===== src/rtl/if_stage.sv =====
// Instruction-fetch stage: owns the PC, fetches one word per req/ready handshake,
// predicts the next PC from a 2-bit BHT plus JAL decode and presents it to IF/ID.
module if_stage #(
    parameter logic [31:0] RESET_PC  = 32'h0,
    parameter int unsigned BHT_IDX_W = 6
) (
    input  logic        clk,
    input  logic        rst,
    input  logic [1:0]  stall,
    input  logic        branch_error,
    input  logic [31:0] redirect_pc,
    input  logic        bht_we,
    input  logic [31:0] bht_pc,
    input  logic        bht_taken,
    output logic        mem_req_o,
    output logic [31:0] mem_addr_o,
    input  logic        mem_ready_i,
    input  logic [31:0] mem_inst_i,
    output logic        stallreq_o,
    output logic [31:0] pc_o,
    output logic [31:0] inst_o,
    output logic        predict_result_o,
    output logic [31:0] next_pc_o
);

    localparam int unsigned BhtDepth   = 2 ** BHT_IDX_W;
    localparam logic [1:0]  StallPass  = 2'b00;
    localparam logic [6:0]  OpJal      = 7'b1101111;
    localparam logic [6:0]  OpBranch   = 7'b1100011;

    typedef enum logic [1:0] {StFetch, StHave, StDrain} state_e;

    state_e      state_q, state_d;
    logic [31:0] pc_q, pc_d;
    logic [31:0] inst_q, inst_d;
    logic [31:0] drain_addr_q, drain_addr_d;
    logic [1:0]  bht_q [BhtDepth];

    logic [BHT_IDX_W-1:0] lookup_idx, update_idx;
    logic [31:0]          j_imm, b_imm, pred_next_pc;
    logic                 pred_taken;
    logic                 unused_bht_pc;

    assign lookup_idx    = pc_q[BHT_IDX_W+1:2];
    assign update_idx    = bht_pc[BHT_IDX_W+1:2];
    assign unused_bht_pc = ^{bht_pc[31:BHT_IDX_W+2], bht_pc[1:0]};

    assign j_imm = {{12{inst_q[31]}}, inst_q[19:12], inst_q[20], inst_q[30:21], 1'b0};
    assign b_imm = {{20{inst_q[31]}}, inst_q[7], inst_q[30:25], inst_q[11:8], 1'b0};

    always_comb begin
        pred_taken   = 1'b0;
        pred_next_pc = pc_q + 32'd4;
        if (inst_q[6:0] == OpJal) begin
            pred_taken   = 1'b1;
            pred_next_pc = pc_q + j_imm;
        end else if (inst_q[6:0] == OpBranch && bht_q[lookup_idx][1]) begin
            pred_taken   = 1'b1;
            pred_next_pc = pc_q + b_imm;
        end
    end

    // branch_error beats stall and ready; in DRAIN it only retargets the PC.
    always_comb begin
        state_d      = state_q;
        pc_d         = pc_q;
        inst_d       = inst_q;
        drain_addr_d = drain_addr_q;
        case (state_q)
            StFetch: begin
                if (branch_error) begin
                    pc_d = redirect_pc;
                    if (!mem_ready_i) begin
                        state_d      = StDrain;
                        drain_addr_d = pc_q;
                    end
                end else if (mem_ready_i) begin
                    inst_d  = mem_inst_i;
                    state_d = StHave;
                end
            end
            StHave: begin
                if (branch_error) begin
                    pc_d    = redirect_pc;
                    state_d = StFetch;
                end else if (stall == StallPass) begin
                    pc_d    = pred_next_pc;
                    state_d = StFetch;
                end
            end
            StDrain: begin
                if (branch_error) pc_d = redirect_pc;
                if (mem_ready_i) state_d = StFetch;
            end
            default: state_d = StFetch;
        endcase
    end

    always_ff @(posedge clk) begin
        if (rst) begin
            state_q      <= StFetch;
            pc_q         <= RESET_PC;
            inst_q       <= 32'h0;
            drain_addr_q <= 32'h0;
        end else begin
            state_q      <= state_d;
            pc_q         <= pc_d;
            inst_q       <= inst_d;
            drain_addr_q <= drain_addr_d;
        end
    end

    always_ff @(posedge clk) begin
        if (rst) begin
            bht_q <= '{default: 2'b01};
        end else if (bht_we) begin
            if (bht_taken && bht_q[update_idx] != 2'b11) begin
                bht_q[update_idx] <= bht_q[update_idx] + 2'd1;
            end else if (!bht_taken && bht_q[update_idx] != 2'b00) begin
                bht_q[update_idx] <= bht_q[update_idx] - 2'd1;
            end
        end
    end

    // Outputs depend on registers and rst only, never on the mem_* inputs.
    always_comb begin
        mem_req_o        = 1'b0;
        mem_addr_o       = 32'h0;
        stallreq_o       = 1'b0;
        pc_o             = 32'h0;
        inst_o           = 32'h0;
        predict_result_o = 1'b0;
        next_pc_o        = 32'h0;
        if (!rst) begin
            case (state_q)
                StFetch: begin
                    mem_req_o  = 1'b1;
                    mem_addr_o = pc_q;
                    stallreq_o = 1'b1;
                end
                StDrain: begin
                    mem_req_o  = 1'b1;
                    mem_addr_o = drain_addr_q;
                    stallreq_o = 1'b1;
                end
                StHave: begin
                    pc_o             = pc_q;
                    inst_o           = inst_q;
                    predict_result_o = pred_taken;
                    next_pc_o        = pred_next_pc;
                end
                default: ;
            endcase
        end
    end

endmodule


===== config.mk =====
export PLATFORM = ihp-sg13g2
export DESIGN_NAME = if_stage
export DESIGN_NICKNAME = d
export VERILOG_FILES = /design/src/rtl/if_stage.sv
export SDC_FILE = /design/constraint.sdc
export NUM_CORES = 1
export LEC_CHECK = 0
export ABC_AREA = 1
export BUFFER_PORTS_ARGS = -buffer_cell sg13g2_buf_1
export CORE_MARGIN = 18
export CORE_UTILIZATION = 59
export DETAILED_ROUTE_END_ITERATION = 8
export GPL_TIMING_DRIVEN = 0
export PLACE_DENSITY = 0.87
export SYNTH_ARGS = -nofsm -noshare
export SYNTH_HDL_FRONTEND = slang
export SYNTH_SLANG_ARGS = --single-unit

===== constraint.sdc =====
create_clock -name clk -period 3.7 [get_ports clk]
set_clock_uncertainty 0.2 [all_clocks]
set_input_delay 0.74 -clock clk [delete_from_list [all_inputs] [get_ports clk]]
set_output_delay 0.74 -clock clk [all_outputs]
set_load 0.005 [all_outputs]

==> results.txt, run 1 <==
* Reg-to-reg slack, setup: -0.25 ns
* Part of the total power dissipated in the clock network: 34.4%
* Type of destination of the critical path: output port
* Count of distinct cell types in the synthesized netlist: 32
- Setup repair after global routing could not meet its margin everywhere.
- Library cell with the highest instance count after synthesis: a21oi_1
- Hold Crit Start: drain_addr_q[1]
- For this run, the number of Yosys warnings is 1.
- Clock Pin Slew Worst Setup and Hold Paths: 0.03 ns
- Share of synthesized cell area in and, or, nand and nor gates: 21.8%
- After the last flow step, the layout net total stands at 3108.
* Max_cap viols: 0
- Complex-gate fraction of the synthesized area: 25.6%
- Total DRC errors in the routed layout: 0
* Sequential share of power: 51.2%
- Post-layout min period: 4.22 ns
* Remaining global-route overflow: 0
- In this run switching power makes up 22.2% of total power.
- Hold EP: drain_addr_q[1]
- Core box area: 0.0468 mm²
- Portion of the post-synthesis area used by sequential elements: 39.5%
* Max-fanout violation count: 0
- Pin count of the biggest net entering global routing: 11
- The worst setup path is launched from a flop.
- The worst-case IR drop observed on VDD is 5.09 mV.
* Die Area: 0.0645 mm²
- Worst slack on hold paths: 0.0907 ns
- Dividing the detail-routed wire length by the instance count gives 31.3 µm.
- Summing internal, switching and leakage power gives 6530 µW.
* Cell types occupying the most area after synthesis: dfrbpq_1 (40%), a21oi_1 (11%), o21ai_1 (9.6%), nor2_1 (6.8%), nand2_1 (6.4%)
- Type of the worst setup path: reg2out
* Crit Reg-Reg Endpoint: pc_q[31]
* Flip-flop and latch count after synthesis: 226
- The commonest cells after synthesis are a21oi_1 (348), inv_1 (302), o21ai_1 (297).
- For this design the static power due to leakage is 0.939 µW.
* Switching pwr: 1450 µW
- Most used cell along the critical path: nor2_2
- At the later pin of the worst-skew pair, clock insertion delay measures 0.30 ns.
* Deepest clock path buffer count: 3
- The checks that failed: negative setup slack.
* Combinational family with the most area after synthesis: compound AO/OA/AOI/OAI gates
* Cell family contributing the most delay on the critical path: simple AND/OR/NAND/NOR gates
- After routing the design area is 0.0358 mm².
- Buffering stage count on the worst path with inverters included: 3
- The count of pins over their slew limit was 0.
- After detailed routing, the total wire length is 94100 µm.
- For the pin with the worst max-slew slack, the measured transition is 0.342 ns.
* Total negative setup slack: -3.59 ns
- The first global-routing pass estimated 134000 µm of wire.
* RD Place Congestion: 0.595
- Measured along the x axis, the die boundary spans 254 µm.
* Final HPWL from detailed placement: 71200 µm
* Area overhead of the layout relative to synthesis: 27.6%
* Fraction of layout instances using a drive strength above 1: 7.85%
- The worst hold path belongs to the class reg2reg.
* Endpoint required time on the critical path: 2.76 ns
* Share of the synthesized area in the top cell type: 39.5%
* Placement Setup Slack: -0.955 ns
* Number of top-level pins: 235
- The largest single stage delay on the critical path is 0.19 ns.
* Tap cells: 0
- P_int: 5080 µW
- In this run, CTS created clock tree buffers numbering 38.
- The worst pin sits at a relative slew slack of 86.4%.
- Instance area after placement: 0.0321 mm²
- Based on the critical path, the design can be clocked at up to 237 MHz.
* Buffers added on ports: 202
- Number of antenna cells inserted: 0
- The startpoint identified for the worst register-to-register timing path is pc_q[2].
- Summed over all instances, the cell type with the most area after synthesis is dfrbpq_1.
- Routed vias/inst: 6.79
* Total number of placement rows: 57
- Count of mapped cells out of synthesis: 2279
- In the finished design, the share of the clock period the worst path needs comes to 114%.
- From bottom edge to top edge, the die measures 254 µm.
* DR iter-0 viols: 2715
- Total global-route track usage: 18.1%
- For this design, the sink count on the clock tree is 226.
- Number of endpoints failing setup at the final stage: 17
- Of the total synthesized cell area, the portion taken by XOR and XNOR cells is 2.38%.
- Number of cells on the worst hold path: 2
- Initial antenna violation count: 0
* Post-route setup slack: -0.518 ns
- Summing every instance area after synthesis gives 0.0280 mm².
* Master cell of the clock root buffer: buf_8
- Combinational logic burns 14.5% of the power.
- The via count of the first global-routing pass came to 18061.
- The average instance in the mapped netlist occupies 12.3 µm².
- CTS H-tree depth: 3
* Depth of the worst register-to-register path: 39
- Clock tree from TritonCTS: built
* Total via count in the routed design: 20409
- The count of nets left with antenna violations once routing finished came out at 0.
- Initial DRT Pass Iterations: 5
- Along the worst path, the maximum fanout reaches 3.
* Total power divided by cell area: 183 mW/mm²
- Data on the critical path arrives at its endpoint at 3.28 ns.
- Final Hold Vio Count: 0
- Mux cell area share after synthesis: 0%
- Result of the run: finished, violations left
* Worst-path cell with the longest stage delay: dfrbpq_1
- Initial Utilization: 59.8%
- Main synth FF type: dfrbpq_1
flip-flops by register name, indices dropped and copies added (netlist names):
register / flops
drain_addr_q: 32
state_q: 2
bht_q: 128
pc_q: 32
inst_q: 32
metrics by stage:
step	instances	util (%)
6_report	3006	76.4
5_1_grt	3006	76.4
4_1_cts	2983	74.3
3_5_place_dp	2840	68.5
3_3_place_gp	2706	66.4
2_1_floorplan	2504	-
routing by layer:
layer   routed length [µm]  vias to the layer above  global-route usage [%]
Metal2               39000                     9203                    43.3
Metal4               16700                      153                    5.35
Metal3               37100                     2090                    26.4
Metal1                   -                     8963                       -
Metal5                1310                        -                  0.0692
cell type report:
cell class / count / area, µm²
plain buffers: 167 / 1460
clock buffers: 42 / 1710
fillers: 2015 / 11100
inverters: 304 / 1750
multi-input cells: 1574 / 14300
flip-flops and latches: 226 / 11100
tie cells: 226 / 1640
repair buffers: 467 / 3870
power by group through the flow:
stage	sequential, µW	clock, µW	combinational, µW
final	3340	2240	944
after global routing	3350	2320	1010
after CTS	3340	2220	839
after detailed placement	3360	0	802
after global placement	3360	0	719
after floorplan	3350	0	504
cell families after synthesis:
kind of cell           count (synthesis)
buffers and inverters                478
flip-flops                           226
XOR/XNOR                              46
AO/OA/AOI/OAI                        762
other                                  1
AND/OR/NAND/NOR                      766
layout by cell type, fill, tap and decap left out, drive strengths merged, types with 25 or more instances in the layout:
cell,synthesis,final
buf,174,676
a21oi,349,349
inv,304,304
o21ai,297,297
nor2,270,270
nand2,252,252
tiehi,1,226
dfrbpq,226,226
nand3,126,126
a22oi,97,97
nand2b,35,35
nor3,28,28
xnor2,26,26
and2,25,25
worst reg2reg max path: cells and delay by family, from the launching register on:
family	cells	stage delay [ns]
buffers and inverters	13	0.93
AOI/OAI and AO/OA	2	0.13
DFF	1	0.19
and+or+nand+nor	24	2.37
timing repair:
action | 4_1_cts | 5_1_grt
setup buffers | 111 | 55
setup endpoints to repair | 139 | 137
hold buffers | 0 | 0
pin swaps | 25 | 62
resized for setup | 71 | 161
worst max-delay path by stage:
stage                               end  cells past startpoint  startpoint
after floorplan           next_pc_o[31]                     25     pc_q[2]
after global placement    next_pc_o[31]                     24     pc_q[6]
after detailed placement  next_pc_o[31]                     27     pc_q[4]
after CTS                 next_pc_o[31]                     27     pc_q[4]
after global routing      next_pc_o[31]                     27     pc_q[4]
final                     next_pc_o[31]                     27     pc_q[2]
(Power assumes the default switching activity.)
==> run 2: changes to the inputs <==
--- a/config.mk
+++ b/config.mk
@@ -15,3 +15,4 @@
 export SYNTH_ARGS = -nofsm -noshare
 export SYNTH_HDL_FRONTEND = slang
 export SYNTH_SLANG_ARGS = --single-unit
+export TNS_END_PERCENT = 10
==> constraint.sdc (replaced) <==
create_clock -name clk -period 4 [get_ports clk]
set_clock_uncertainty 0.2 [all_clocks]
set_input_delay 0.8 -clock clk [delete_from_list [all_inputs] [get_ports clk]]
set_output_delay 0.8 -clock clk [all_outputs]
set_load 0.005 [all_outputs]
==> results.txt, run 2 (synthesis gave the netlist of run 1 again) <==
* Floorplan die width: 254 µm (unchanged)
- The final hold violation count is 0 (unchanged).
- The worst register-to-register path ends at pc_q[13].
- Total Power: 5990 µW (-8.2%)
- Number of top-level pins: 235 (unchanged)
- The CTS buffer count is 38 (unchanged).
* Leakage: 0.952 µW (+1.5%)
* Sequential cell area: 0.0111 mm² (unchanged)
* Final non-filler cell total: 2978 (-0.93%)
* Total power divided by cell area: 171 mW/mm² (-6.1%)
* CTS hold repair buffers: 0 (unchanged)
- The count of port buffers added during placement was 202 (unchanged).
- Tap cells: 0 (unchanged)
- The remaining routing DRC violations is 0 (unchanged).
* Total negative setup slack: -1.60 ns (+1.99 ns)
- In this design, the largest share of critical-path delay is due to simple AND/OR/NAND/NOR gates.
* Setup repair after global routing missed its margin: yes
- The aggregate global-route resource usage is 18.0% (-0.17 points).
* Core box area: 0.0468 mm² (unchanged)
* Most used cell along the critical path: nor2_2
* Initial DRT Pass Iterations: 5 (unchanged)
* Multi-input logic area: 0.0141 mm² (-0.95%)
* Post-route ant nets: 0 (unchanged)
- The total number of placement rows is 57 (unchanged).
* Reg-to-reg slack, setup: -0.27 ns (-0.02 ns)
- The via count of the first global-routing pass is 17886 (-0.97%).
- Register with the most flip-flops: bht_q
- Master cell of the clock root buffer: buf_8
- Slew Limit Headroom: 86.9% (+0.54 points)
* Post-route setup slack: -0.311 ns (+0.207 ns)
- Violated checks: negative setup slack
* Type of destination of the critical path: output port
- Class of the tightest hold or removal check: reg2reg
* Most common library cell in the layout ignoring fill and taps: buf_1
- Fraction of layout instances using a drive strength above 1: 5.54% (-2.3 points)
- Worst-path cell with the longest stage delay: dfrbpq_1
* Die Span Y: 254 µm (unchanged)
- The number of sinks on the clock net is 226 (unchanged).
- Derived from the worst setup path, the maximum achievable clock frequency is 232 MHz.
* Total detailed-routing wirelength: 91300 µm (-3.0%)
* Instance area after placement: 0.0321 mm² (unchanged)
- Final-layout fill cell count: 2148 (+6.6%)
- The run finished, with violations left.
- The buffers plus inverters on the worst setup path came to 4 (+1).
- The library cells used most frequently in the layout, excluding fill and tap cells, are buf_1 (552), a21oi_1 (341), o21ai_1 (297), inv_1 (294), nor2_1 (256).
- The largest net degree at the start of global routing came to 11 (unchanged).
- The worst hold path begins at drain_addr_q[23].
- Type of the worst setup path: reg2out
* RD Place Congestion: 0.595 (unchanged)
- Max-fanout violation count: 0 (unchanged)
- From synthesis to final layout, the design area changed by 24.7%.
- DR iter-0 viols: 2489 (-8.3%)
- The average routed wire per standard cell came to 30.7 µm (-2.0%).
* Worst vdd rail ir drop: 4.07 mV (-20%)
* Endpoint required time on the critical path: 3.00 ns (+0.24 ns)
* Total count of max-transition violations in the final report: 0 (unchanged)
* Actual slew at the worst max-slew pin: 0.328 ns (-0.0136 ns)
- Initial antenna violation count: 0 (unchanged)
* Start of the worst register-to-register path: pc_q[2]
* Die Area: 0.0645 mm² (unchanged)
- The via count normalized by instance count was 6.62 (-2.5%).
* Initial Utilization: 59.8% (unchanged)
* Total via count in the routed design: 19715 (-3.4%)
- The final critical path takes up 108% of the cycle.
* Number of cells on the worst hold path: 2 (unchanged)
* Number of endpoints failing setup at the final stage: 15 (-2)
* CTS H-tree depth: 3 (unchanged)
- The largest fanout on the critical path came to 3 (unchanged).
* Global-route wire length before repair: 133000 µm (-0.90%)
- The worst-skew pair later-pin latency was 0.30 ns (about the same).
- The finished layout cell area is 0.0350 mm² (-2.3%).
* Deepest clock path buffer count: 3 (unchanged)
- The global-route congestion overflow total was 0 (unchanged).
- Number of antenna cells inserted: 0 (unchanged)
- The flip-flop count of the largest register, all copies and words added came to 128 (unchanged).
- The net count of the finished layout was 3080 (-0.90%).
- STA classifies the critical path startpoint as a flop.
- The path with the worst hold slack has its endpoint at drain_addr_q[23].
- The total placed cells including tap cells was 2840 (unchanged).
- Placement Setup Slack: -0.715 ns (+0.240 ns)
- The critical path arrival was 3.31 ns (+0.03 ns).
* Largest incremental delay on the critical path: 0.19 ns (about the same)
- Clock tree from TritonCTS: built
- Max_cap viols: 0 (unchanged)
- Depth of the worst register-to-register path: 37 (-5.1%)
- The worst path in the final design needs a cycle of 4.31 ns, including I/O delays and setup.
- Final HPWL from detailed placement: 71200 µm (unchanged)
* Clock Pin Slew Worst Setup and Hold Paths: 0.03 ns (about the same)
-- run 2: cell count changes in the layout (fill, tap and decap cells not counted), sizes merged --
| cell | previous run | this run |
|---|---|---|
| buf | 676 | 648 |
-- run 2: worst reg2reg max path: cells and delay by family, from the launching register on --
kind | cells | stage delay (ns)
buffers and inverters | 25 | 2.53
flip-flops | 1 | 0.19
AND/OR/NAND/NOR | 7 | 0.65
AO/OA/AOI/OAI | 5 | 0.59
-- run 2: worst max path at each step --
stage	startpoint	endpoint	slack, ns	cells after the start
after global placement	pc_q[6]	next_pc_o[31]	-0.18	24
after detailed placement	pc_q[4]	next_pc_o[31]	-0.72	27
after global routing	pc_q[2]	next_pc_o[31]	-0.57	28
after floorplan	pc_q[2]	next_pc_o[31]	0.45	25
after CTS	pc_q[4]	next_pc_o[31]	-0.09	27
final	pc_q[2]	next_pc_o[31]	-0.31	28
-- run 2: area by class of cell --
| type | count | share of cell area, % |
|---|---|---|
| Timing Repair Buffer | 434 | 9.64 |
| Buffer | 172 | 3.79 |
| Clock buffer | 42 | 4.89 |
| Multi-Input combinational cell | 1574 | 40.4 |
| Tie cell | 226 | 4.69 |
| Inverter | 304 | 4.89 |
| Sequential cell | 226 | 31.7 |
-- run 2: timing repair --
action                                  4_1_cts  5_1_grt
pin swaps                                    22       36
endpoints found under the hold margin         0        0
setup buffers                                91       34
resized for setup                            50       67
endpoints found under the setup margin       61       90
-- run 2: report_power, final --
part,switching (µW),internal (µW),total [µW]
sequential,27.6,3060,3090
clock,710,1360,2070
combinational,580,247,828
total,1320,4670,5990
-- run 2: per-layer routing --
metal	global-route usage, %	wire length [µm]	vias up
Metal1	-	-	8905
Metal2	43.3	38000	8768
Metal3	26.3	37000	1916
Metal4	4.68	15700	126
Metal5	0	643	-
-- run 2: stage by stage --
stage	utilization, %	hold WS (ns)
3_5_place_dp	68.5	0.0801
4_1_cts	74.0	0.0874
2_1_floorplan	-	0.0661
5_1_grt	74.6	0.0983
6_report	74.6	0.0894
3_3_place_gp	66.4	0.0762
==> run 3: changes to the inputs <==
--- a/config.mk
+++ b/config.mk
@@ -5,10 +5,9 @@
 export SDC_FILE = /design/constraint.sdc
 export NUM_CORES = 1
 export LEC_CHECK = 0
-export ABC_AREA = 1
 export BUFFER_PORTS_ARGS = -buffer_cell sg13g2_buf_1
 export CORE_MARGIN = 18
-export CORE_UTILIZATION = 59
+export CORE_UTILIZATION = 60
 export DETAILED_ROUTE_END_ITERATION = 8
 export GPL_TIMING_DRIVEN = 0
 export PLACE_DENSITY = 0.87
==> results.txt, run 3 <==
- Result of the run: finished, final reports clean
- The largest fanout on the critical path was 8 (+5).
* Buffers added on ports: 199 (-1.5%)
* Clock Pin Slew Worst Setup and Hold Paths: 0.03 ns (about the same)
* Number of top-level pins: 235 (unchanged)
- Endpoint required time on the critical path: 3.00 ns (about the same)
* Core utilization of the finished layout: 73.3% (-1.3 points)
* Clock tree from TritonCTS: built
- Vias in the first global route: 18583 (+3.9%)
- The ratio of total power to cell area is 154 mW/mm² (-10%).
* Count of mapped cells out of synthesis: 2185 (-4.1%)
- DR iter-0 viols: 2400 (-3.6%)
* P_int: 4630 µW (-0.83%)
- The yosys synthesis warning count is 1 (unchanged).
- Post-route setup slack: 0.0692 ns (+0.380 ns)
* Relative contribution of combinational cells to total power: 12.2% (-1.6 points)
- CTS hold repair buffers: 0 (unchanged)
- Total count of max-transition violations in the final report: 0 (unchanged)
* Type of destination of the critical path: output port
- Initial Utilization: 60.9% (+1.0 points)
- The fraction of the yosys area taken by sequential cells was 35.0% (-4.5 points).
- Die Area: 0.0705 mm² (+9.3%)
* Most common library cell in the layout ignoring fill and taps: buf_1
- The net count of the finished layout was 2955 (-4.1%).
- The top cell types in the final layout, fill and taps aside, are buf_1 (567), nand2_1 (299), dfrbpq_1 (226), tiehi (226), mux2_1 (191).
* Initial DRT Pass Iterations: 5 (unchanged)
- Master cell of the clock root buffer: buf_8
* Reg-to-reg slack, setup: 0.93 ns (+1.20 ns)
- Main synth FF type: dfrbpq_1
- Fraction of layout instances using a drive strength above 1: 6.45% (+0.91 points)
- The most numerous cell type found on the critical path is buf_8.
- The worst-case hold slack was 0.0981 ns (+0.00870 ns).
* Share of the synthesized area in the top cell type: 35.0% (-4.5 points)
- The synthesized design spends more area on one cell type than any other, namely dfrbpq_1.
- The setup-violating endpoint count in the final report was 0 (-15).
- Setup crit start kind: flop
- The sum of net half-perimeters after detailed placement came to 82700 µm (+16%).
- Multi-input logic area: 0.0179 mm² (+27%)
- The final hold violation count is 0 (unchanged).
* Remaining global-route overflow: 0 (unchanged)
- Class of the tightest hold or removal check: reg2reg
* Max FFs per register: 128 (unchanged)
- The core area was 0.0519 mm² (+11%).
- Part of the total power dissipated in the clock network: 35.9% (+1.3 points)
- Global-route wire length before repair: 148000 µm (+11%)
- The via count normalized by instance count is 7.03 (+6.3%).
- The total number of placement rows was 60 (+5.3%).
- The floorplan die height came to 265 µm (+4.5%).
* Peak clock frequency supported by timing: 254 MHz (+9.7%)
- Placement Setup Slack: -0.800 ns (-0.0853 ns)
- Sequential share of power: 51.9% (+0.3 points)
- The critical path arrival came to 2.93 ns (-0.38 ns).
- The number of antenna violations at the first check in global routing was 0 (unchanged).
- The critical path goes through buf_2 > buf_8 > buf_4 > buf_8 > buf_2 > buf_4 > a21oi_2 > o21ai_1 > a21o_1 > buf_8 > buf_1 > and2_1 > a22oi_1 > mux2_1 > mux2_1 > xnor2_1 > nor2_1 > buf_1.
* Post-route ant nets: 0 (unchanged)
- More flip-flops sit in one register than any other, and that register is bht_q.
- The number of max-fanout violations in the final report came to 0 (unchanged).
- Sequential cell area: 0.0111 mm² (about the same)
- Slew Limit Headroom: 76.1% (-11 points)
- Flip-flop and latch count after synthesis: 226 (unchanged)
- Post-synthesis instance area: 0.0316 mm² (+13%)
- The critical path is of the reg2out type.
* Worst-path cell with the longest stage delay: o21ai_1
* Cell family contributing the most delay on the critical path: buffers and inverters
- Latest clock arrival within the worst-skew pair: 0.31 ns (about the same)
- The maximum vdd drop came to 4.14 mV (+1.7%).
* Deepest clock path buffer count: 3 (unchanged)
* Actual slew at the worst max-slew pin: 0.598 ns (+0.270 ns)
* Total DRC errors in the routed layout: 0 (unchanged)
- Buffering stage count on the worst path with inverters included: 9 (+5)
* Number of antenna cells inserted: 0 (unchanged)
- The width of the die was 265 µm (+4.5%).
- Setup repair after global routing missed its margin: yes
- Period Utilization, post-route: 98.3% (-9.5 points)
- The post-layout total power was 5860 µW (-2.2%).
- Total detailed-routing wirelength: 103000 µm (+13%)
- The max-cap violation count came to 0 (unchanged).
* Total number of clock tree sinks: 226 (unchanged)
- Number of buffers inserted during clock tree synthesis: 38 (unchanged)
- The average routed wire per standard cell was 36.1 µm (+18%).
- Relative to the synthesized area, the layout overhead comes to 20.5%.
- Cell types occupying the most area after synthesis: dfrbpq_1 (35%), mux2_1 (11%), nand2_1 (6.9%), a21oi_1 (4.9%), buf_1 (4.5%)
- The minimum period implied by the final worst setup slack was 3.93 ns (-0.380 ns).
- The last weighted congestion value of the routability-driven placer was 0.560 (-5.8%).
- Total global-route track usage: 18.7% (+0.69 points)
- The static leakage was 1.10 µW (+15%).
* CTS H-tree depth: 3 (unchanged)
- Total via count in the routed design: 20070 (+1.8%)
* Synth cell count leaders: nand2_1 (300), dfrbpq_1 (226), buf_1 (197)
* Average cell area after synthesis: 14.5 µm² (+18%)
- Switching pwr: 1220 µW (-7.1%)
- Switching share of total power: 20.9% (-1.1 points)
- In the post-synthesis netlist, the cell with the most instances is nand2_1.
* Largest incremental delay on the critical path: 0.25 ns (+0.06 ns)
- The filler cell count was 2355 (+9.6%).
- The unique cell type count in the Yosys netlist came to 39 (+22%).
- Tap cells: 0 (unchanged)
* Pin count of the biggest net entering global routing: 9 (-2)
-- run 3: final cells by class --
| class | instances | area share, % |
|---|---|---|
| tie cells | 226 | 4.31 |
| inverters | 47 | 0.691 |
| flip-flops and latches | 226 | 29.1 |
| multi-input cells | 1643 | 47.0 |
| plain buffers | 267 | 6.35 |
| clock buffers | 42 | 4.49 |
| repair buffers | 402 | 8.04 |
-- run 3: logic make-up (layout without fill, tap and decap cells) --
group	count (synthesis)	count (layout)	synth area share [%]
multiplexers	225	225	15.0
flip-flops	226	226	35.0
XOR/XNOR	52	52	2.39
AO/OA/AOI/OAI	371	371	11.8
other	1	226	0.0230
buffers and inverters	315	758	8.45
AND/OR/NAND/NOR	995	995	27.3
-- run 3: repair_timing --
| action | 4_1_cts | 5_1_grt |
|---|---|---|
| endpoints found under the setup margin | 34 | 43 |
| gates resized for setup | 28 | 25 |
| pin swaps | 5 | 8 |
| cloned | 0 | 0 |
| hold endpoints to repair | 0 | 0 |
| setup buffers | 11 | 12 |
-- run 3: worst reg2reg max path, stage by stage (launching register included) --
cell,delay (ns)
dfrbpq_1,0.17
buf_2,0.11
buf_8,0.10
buf_4,0.16
buf_8,0.11
buf_2,0.10
buf_4,0.16
mux4_1,0.20
nor4_2,0.11
nor3_1,0.06
nand2_1,0.07
nand2_1,0.09
buf_8,0.12
buf_2,0.11
buf_8,0.10
buf_2,0.11
buf_8,0.10
a221oi_1,0.17
a21oi_2,0.11
buf_1,0.11
buf_1,0.09
nor3_1,0.15
or3_1,0.14
-- run 3: per-stage QoR --
step | cell area (µm²) | std cells | TNS [ns]
global route | 38100 | 2853 | -0.0594
global placement | 34700 | 2609 | 0
CTS | 37900 | 2842 | 0
finish | 38100 | 2853 | 0
detailed placement | 36000 | 2789 | -15.40
floorplan | 33200 | 2410 | 0
-- run 3: power groups by stage --
stage | clock [µW] | sequential [µW] | combinational (µW)
finish | 2100 | 3040 | 714
global route | 2170 | 3040 | 752
CTS | 2080 | 3040 | 678
detailed placement | 0 | 3070 | 669
global placement | 0 | 3060 | 591
floorplan | 0 | 3060 | 413
-- run 3: routing by layer --
layer   track usage [%]  routed length (µm)  vias to the layer above
Metal5            0.277                1650                        -
Metal2             44.0               42300                     8902
Metal4             7.55               20500                      225
Metal3             25.5               38600                     2166
Metal1                -                   -                     8777
-- run 3: path summary, 6_finish.rpt --
| check | to | from | cells past startpoint |
|---|---|---|---|
| setup / recovery | next_pc_o[31] | pc_q[4] | 18 |
| hold reg to reg | drain_addr_q[6] | drain_addr_q[6] | 2 |
| setup reg to reg | pc_q[15] | pc_q[4] | 22 |
| hold / removal | drain_addr_q[6] | drain_addr_q[6] | 2 |
